--- src/rtl/vlc_packer.sv ---
// Variable-length code packer: LSB-first bit accumulator feeding a small output
// FIFO, with flush/tail handling so every stream ends in a marked partial word.
module vlc_packer #(
    parameter int CODE_W = 16,
    parameter int WORD_W = 32,
    parameter int DEPTH  = 8,
    parameter int THRESH = 6
) (
    input  logic                         clock,
    input  logic                         resetn,
    input  logic                         ce,
    input  logic                         in_valid,
    output logic                         in_ready,
    input  logic [CODE_W-1:0]            in_code,
    input  logic [$clog2(CODE_W+1)-1:0]  in_len,
    input  logic                         flush,
    output logic                         out_valid,
    input  logic                         out_ready,
    output logic [WORD_W-1:0]            out_word,
    output logic [$clog2(WORD_W+1)-1:0]  out_bits,
    output logic                         out_last,
    output logic [$clog2(DEPTH+1)-1:0]   level,
    output logic                         threshold,
    output logic                         len_err
);

    localparam int ACC_W  = WORD_W + CODE_W;
    localparam int CNT_W  = $clog2(ACC_W + 1);
    localparam int LEN_W  = $clog2(CODE_W + 1);
    localparam int BITS_W = $clog2(WORD_W + 1);
    localparam int LVL_W  = $clog2(DEPTH + 1);
    localparam int PTR_W  = $clog2(DEPTH);

    localparam logic [LEN_W-1:0]  LEN_MAX   = LEN_W'(CODE_W);
    localparam logic [CNT_W-1:0]  CNT_WORD  = CNT_W'(WORD_W);
    localparam logic [BITS_W-1:0] BITS_FULL = BITS_W'(WORD_W);
    localparam logic [LVL_W-1:0]  LVL_FULL  = LVL_W'(DEPTH);
    localparam logic [LVL_W-1:0]  LVL_THR   = LVL_W'(THRESH);

    typedef enum logic {S_RUN, S_TAIL} state_t;

    state_t              r_state;
    logic [ACC_W-1:0]    r_acc;
    logic [CNT_W-1:0]    r_acc_bits;
    logic [WORD_W-1:0]   r_mem_word [DEPTH];
    logic [BITS_W-1:0]   r_mem_bits [DEPTH];
    logic                r_mem_last [DEPTH];
    logic [PTR_W-1:0]    r_wptr;
    logic [PTR_W-1:0]    r_rptr;
    logic [LVL_W-1:0]    r_level;
    logic                r_len_err;

    logic                w_ready;
    logic                w_beat;
    logic                w_flush;
    logic                w_tail;
    logic                w_full;
    logic                w_push;
    logic                w_pop;
    logic [LEN_W-1:0]    w_len_sat;
    logic [LEN_W-1:0]    w_len;
    logic [CODE_W-1:0]   w_code;
    logic [ACC_W-1:0]    w_acc;
    logic [CNT_W-1:0]    w_bits;
    logic [BITS_W-1:0]   w_push_bits;

    assign w_ready   = ce & (r_level < LVL_FULL) & (r_state == S_RUN);
    assign w_beat    = w_ready & in_valid;
    assign w_flush   = w_ready & flush;
    assign w_len_sat = (in_len > LEN_MAX) ? LEN_MAX : in_len;
    assign w_len     = w_beat ? w_len_sat : '0;
    assign w_code    = in_code & ~({CODE_W{1'b1}} << w_len);
    assign w_acc     = r_acc | (ACC_W'(w_code) << r_acc_bits);
    assign w_bits    = r_acc_bits + CNT_W'(w_len);
    assign w_full    = (w_bits >= CNT_WORD);
    assign w_tail    = ce & (r_state == S_TAIL) & (r_level < LVL_FULL);
    assign w_pop     = ce & out_ready & (r_level != '0);

    // In TAIL no beat is accepted, so w_acc/w_bits equal the held remainder and
    // the flush and tail pushes share one data path.
    assign w_push      = w_full | w_flush | w_tail;
    assign w_push_bits = w_full ? BITS_FULL : BITS_W'(w_bits);

    always_ff @(posedge clock) begin
        if (!resetn) begin
            r_state    <= S_RUN;
            r_acc      <= '0;
            r_acc_bits <= '0;
            r_wptr     <= '0;
            r_rptr     <= '0;
            r_level    <= '0;
            r_len_err  <= 1'b0;
        end else if (ce) begin
            if (w_full) begin
                r_acc      <= w_acc >> WORD_W;
                r_acc_bits <= w_bits - CNT_WORD;
                if (w_flush)
                    r_state <= S_TAIL;
            end else if (w_flush || w_tail) begin
                r_acc      <= '0;
                r_acc_bits <= '0;
                r_state    <= S_RUN;
            end else begin
                r_acc      <= w_acc;
                r_acc_bits <= w_bits;
            end

            if (w_beat && (in_len > LEN_MAX))
                r_len_err <= 1'b1;

            if (w_push)
                r_wptr <= r_wptr + PTR_W'(1);
            if (w_pop)
                r_rptr <= r_rptr + PTR_W'(1);

            if (w_push && !w_pop)
                r_level <= r_level + LVL_W'(1);
            else if (!w_push && w_pop)
                r_level <= r_level - LVL_W'(1);
        end
    end

    always_ff @(posedge clock) begin
        if (resetn && w_push) begin
            r_mem_word[r_wptr] <= w_acc[WORD_W-1:0];
            r_mem_bits[r_wptr] <= w_push_bits;
            r_mem_last[r_wptr] <= ~w_full;
        end
    end

    assign in_ready  = w_ready;
    assign out_valid = (r_level != '0);
    assign out_word  = out_valid ? r_mem_word[r_rptr] : '0;
    assign out_bits  = out_valid ? r_mem_bits[r_rptr] : '0;
    assign out_last  = out_valid ? r_mem_last[r_rptr] : 1'b0;
    assign level     = r_level;
    assign threshold = (r_level >= LVL_THR);
    assign len_err   = r_len_err;

endmodule

--- config.mk ---
export PLATFORM = ihp-sg13g2
export DESIGN_NAME = vlc_packer
export DESIGN_NICKNAME = d
export VERILOG_FILES = /design/src/rtl/vlc_packer.sv
export SDC_FILE = /design/constraint.sdc
export NUM_CORES = 1
export LEC_CHECK = 0
export BUFFER_PORTS_ARGS = -buffer_cell sg13g2_buf_2
export CAP_MARGIN = 5
export CELL_PAD_IN_SITES_DETAIL_PLACEMENT = 2
export CELL_PAD_IN_SITES_GLOBAL_PLACEMENT = 2
export CORE_AREA = 20 20 311 314
export CTS_CLUSTER_SIZE = 5
export DETAILED_ROUTE_END_ITERATION = 10
export DIE_AREA = 0 0 331 334
export GPL_ROUTABILITY_DRIVEN = 0
export HOLD_SLACK_MARGIN = 0.06
export PLACE_DENSITY = 0.86
export SYNTH_ARGS = -nofsm -noshare
export SYNTH_HDL_FRONTEND = slang
export SYNTH_SLANG_ARGS = --single-unit
--- constraint.sdc ---
create_clock -name clock -period 1.84 [get_ports clock]
set_input_delay 0.092 -clock clock [delete_from_list [all_inputs] [get_ports clock]]
set_output_delay 0.092 -clock clock [all_outputs]
set_load 0.01 [all_outputs]
==> results.yml <==
sta:
  worst_slew_pin_slew_ps: 446
  final.setup_skew_ps: 22.3
  drv_slew: 0
  fmax_mhz: 489
  setup_viol: 105
  rsz0062_at_grt: "yes"
  finalCriticalPeriod_ps: 2050
  fin_setup_tns_ps: -6490
  drv_fanout: 1
  period_share_pct: 111
  max_slew_margin_pct: 82.2
  finalHoldViolations: 0
  setup_ws_ps: -207
floorplanning:
  start_util_pct: 43.7
  rows: 77
  die_w_um: 331
  core-area_mm2: 0.0845
  dieHeight_um: 334
  num_tap_cells: 0
  pin_count: 74
  die_area_mm2: 0.111
clocking:
  htreeDepth: 4
  clk_path_buf_depth: 3
  clkTransAtPathRegs_ps: 30
  cts_root_buf: "buf_16"
  cts_buffers: 93
  numClockSinks: 380
  cts_tree: "built"
  clk_latency_ps: 340
route:
  firstDrtPassIters: 5
  wl_per_cell_um: 49.2
  ant_nets: 0
  drt_iter0_drc: 1914
  totalWireLength_mm: 136
  drcViolationCount: 0
  avgViaCountPerCell: 7.23
  vias: 20018
power:
  ir_worst_vdd_mv: 21.0
  power_mw: 24.8
  p_leak_nw: 2580
  power_density_mw_per_mm2: 501
synth:
  ys_seq_elements: 380
  syn_inst: 1988
  synth_area_mm2: 0.0369
  syn_avg_cell_area_um2: 18.6
  ys_types: 45
  ys_seq_area_share_pct: 50.4
  ys.warnings.count: 1
finish:
  finalInstanceArea_mm2: 0.0496
  nNetsFinal: 2794
  n_fill_cell: 4646
  drive_gt1_share_pct: 21.0
  num_antenna_cells: 0
  area_growth_pct: 34.3
  finalCoreUtilization_pct: 58.6
place:
  portBuffers: 73
  placed_area_mm2: 0.0417
  place_ws_ps: -91.5
  dp_hpwl_mm: 71.9
worst_setup_path:
  critPathLaunchType: "register"
  setup.worst_path.end_class: "register"
  cp_max_fo: 8
  r2r-start: "r_acc_bits[1]"
  arrival_ps: 2230
  required_ps: 2030
  crit_start: "r_acc_bits[1]"
  critPathKind: "reg -> reg"
global_route:
  grt_overflow: 0
  antenna_found_initial: 0
  grt_first_pass_wirelength_mm: 166
  grt_max_degree: 17
  grt_pass1_vias: 19237
  grtUsageTotal_pct: 13.2
min_path:
  min_path_type: "in -> reg"
  hold_start: "out_ready"
run_status:
  status: "finished with violations"
  violations: "fanout limit, setup timing"
job:
  cap_violations: 0
## repair_timing
action,in CTS,in global routing
endpoints found under the setup margin,314,314
hold buffers,1,0
cloned,0,0
pin swaps,13,96
setup buffers,13,132
gates resized for setup,25,292
hold endpoints to repair,2,0
## cells in the final DEF, fill, tap and decap left out, types with 5 or more instances in the layout
cell,instances
a21o_1,23
a21oi_1,108
a21oi_2,20
a221oi_1,30
a22oi_1,33
and2_1,42
and3_1,6
buf_1,199
buf_16,147
buf_2,159
buf_4,47
buf_8,91
dfrbpq_1,375
dfrbpq_2,5
inv_1,28
mux2_1,84
mux4_1,80
nand2_1,236
nand2_2,51
nand2b_1,54
nand3_1,36
nand3b_1,5
nand4_1,13
nor2_1,118
nor2_2,16
nor2b_1,14
nor3_1,15
nor3_2,10
nor4_1,9
nor4_2,8
o21ai_1,259
or2_1,12
or4_1,5
tiehi,380
xnor2_1,12
## synth_stat cells (all sizes together)
cell	number	area, µm²
a21o	26	334
a21oi	128	1180
a221oi	30	435
a22oi	33	358
and2	46	417
and3	7	88.9
and4	6	88.9
buf	242	3000
dfrbpq	380	18600
inv	32	189
mux2	85	1540
mux4	80	3050
nand2	287	2090
nand2b	58	526
nand3	36	327
nand3b	5	63.5
nand4	13	142
nor2	134	983
nor2b	18	163
nor3	25	249
nor4	17	207
o21ai	259	2350
or2	13	120
or3	5	67.1
or4	6	88.9
tiehi	1	7.26
xnor2	12	174
xor2	4	58.1
## cells by family (layout without fill, tap and decap cells)
logic type / count (synthesis) / count (layout) / synth area share [%]
other cells: 1 / 380 / 0.0197
compound gates: 476 / 476 / 12.6
buf+inv: 274 / 676 / 8.63
mux: 165 / 165 / 12.4
xor+xnor: 16 / 16 / 0.629
simple gates: 676 / 676 / 15.2
flops: 380 / 380 / 50.4
## stage by stage
stage	std cells	hold slack (ps)
2_1_floorplan	2367	255
3_3_place_gp	2553	268
3_5_place_dp	2553	270
4_1_cts	2664	157
5_1_grt	2769	173
6_report	2769	191
## power by group
group          switching [mW]  total [mW]  internal, mW
combinational            1.10        1.80         0.697
clock                    3.56        11.2          7.64
sequential              0.185        11.8          11.6
total                    4.85        24.8          20.0
## worst paths after layout
| kind | to | slack [ps] | depth (start not counted) |
|---|---|---|---|
| worst max-delay path | r_mem_word[0][12] | -210 | 10 |
| worst min-delay path | level[0] | 190 | 5 |
| worst max register to register | r_mem_word[0][12] | -210 | 10 |
| worst min register to register | len_err | 290 | 2 |
## layout make-up
class | count | area, µm² | share of cell area (%)
Clock buffer | 97 | 4400 | 8.88
Inverter | 32 | 200 | 0.403
Multi-Input combinational cell | 1333 | 15600 | 31.4
Sequential cell | 380 | 18600 | 37.6
Tie cell | 380 | 2760 | 5.56
Timing Repair Buffer | 547 | 8000 | 16.1
## critical path, cell delays in order (launching register included)
cell and delay, ps:
dfrbpq_2 260, buf_1 130, buf_8 90, nand2b_1 70, a21oi_1 70, o21ai_1 210
a221oi_1 230, buf_8 140, a221oi_1 400, buf_8 200, o21ai_1 100
## flip-flops by register name, indices dropped and copies added (netlist names), named ones only
name / flops
level: 4
r_state: 1
r_mem_word: 256
r_acc: 48
len_err: 1
r_mem_last: 8
r_rptr: 3
r_mem_bits: 48
r_wptr: 3
r_acc_bits: 5
## metal layers
metal / up-vias / GRT usage [%] / routed length [µm]
Metal1: 8469 / - / -
Metal2: 10345 / 35.3 / 73600
Metal3: 1173 / 18.4 / 50900
Metal4: 31 / 0.818 / 11600
Metal5: - / 0 / 228
No activity file was read; power rests on OpenSTA's default activity.
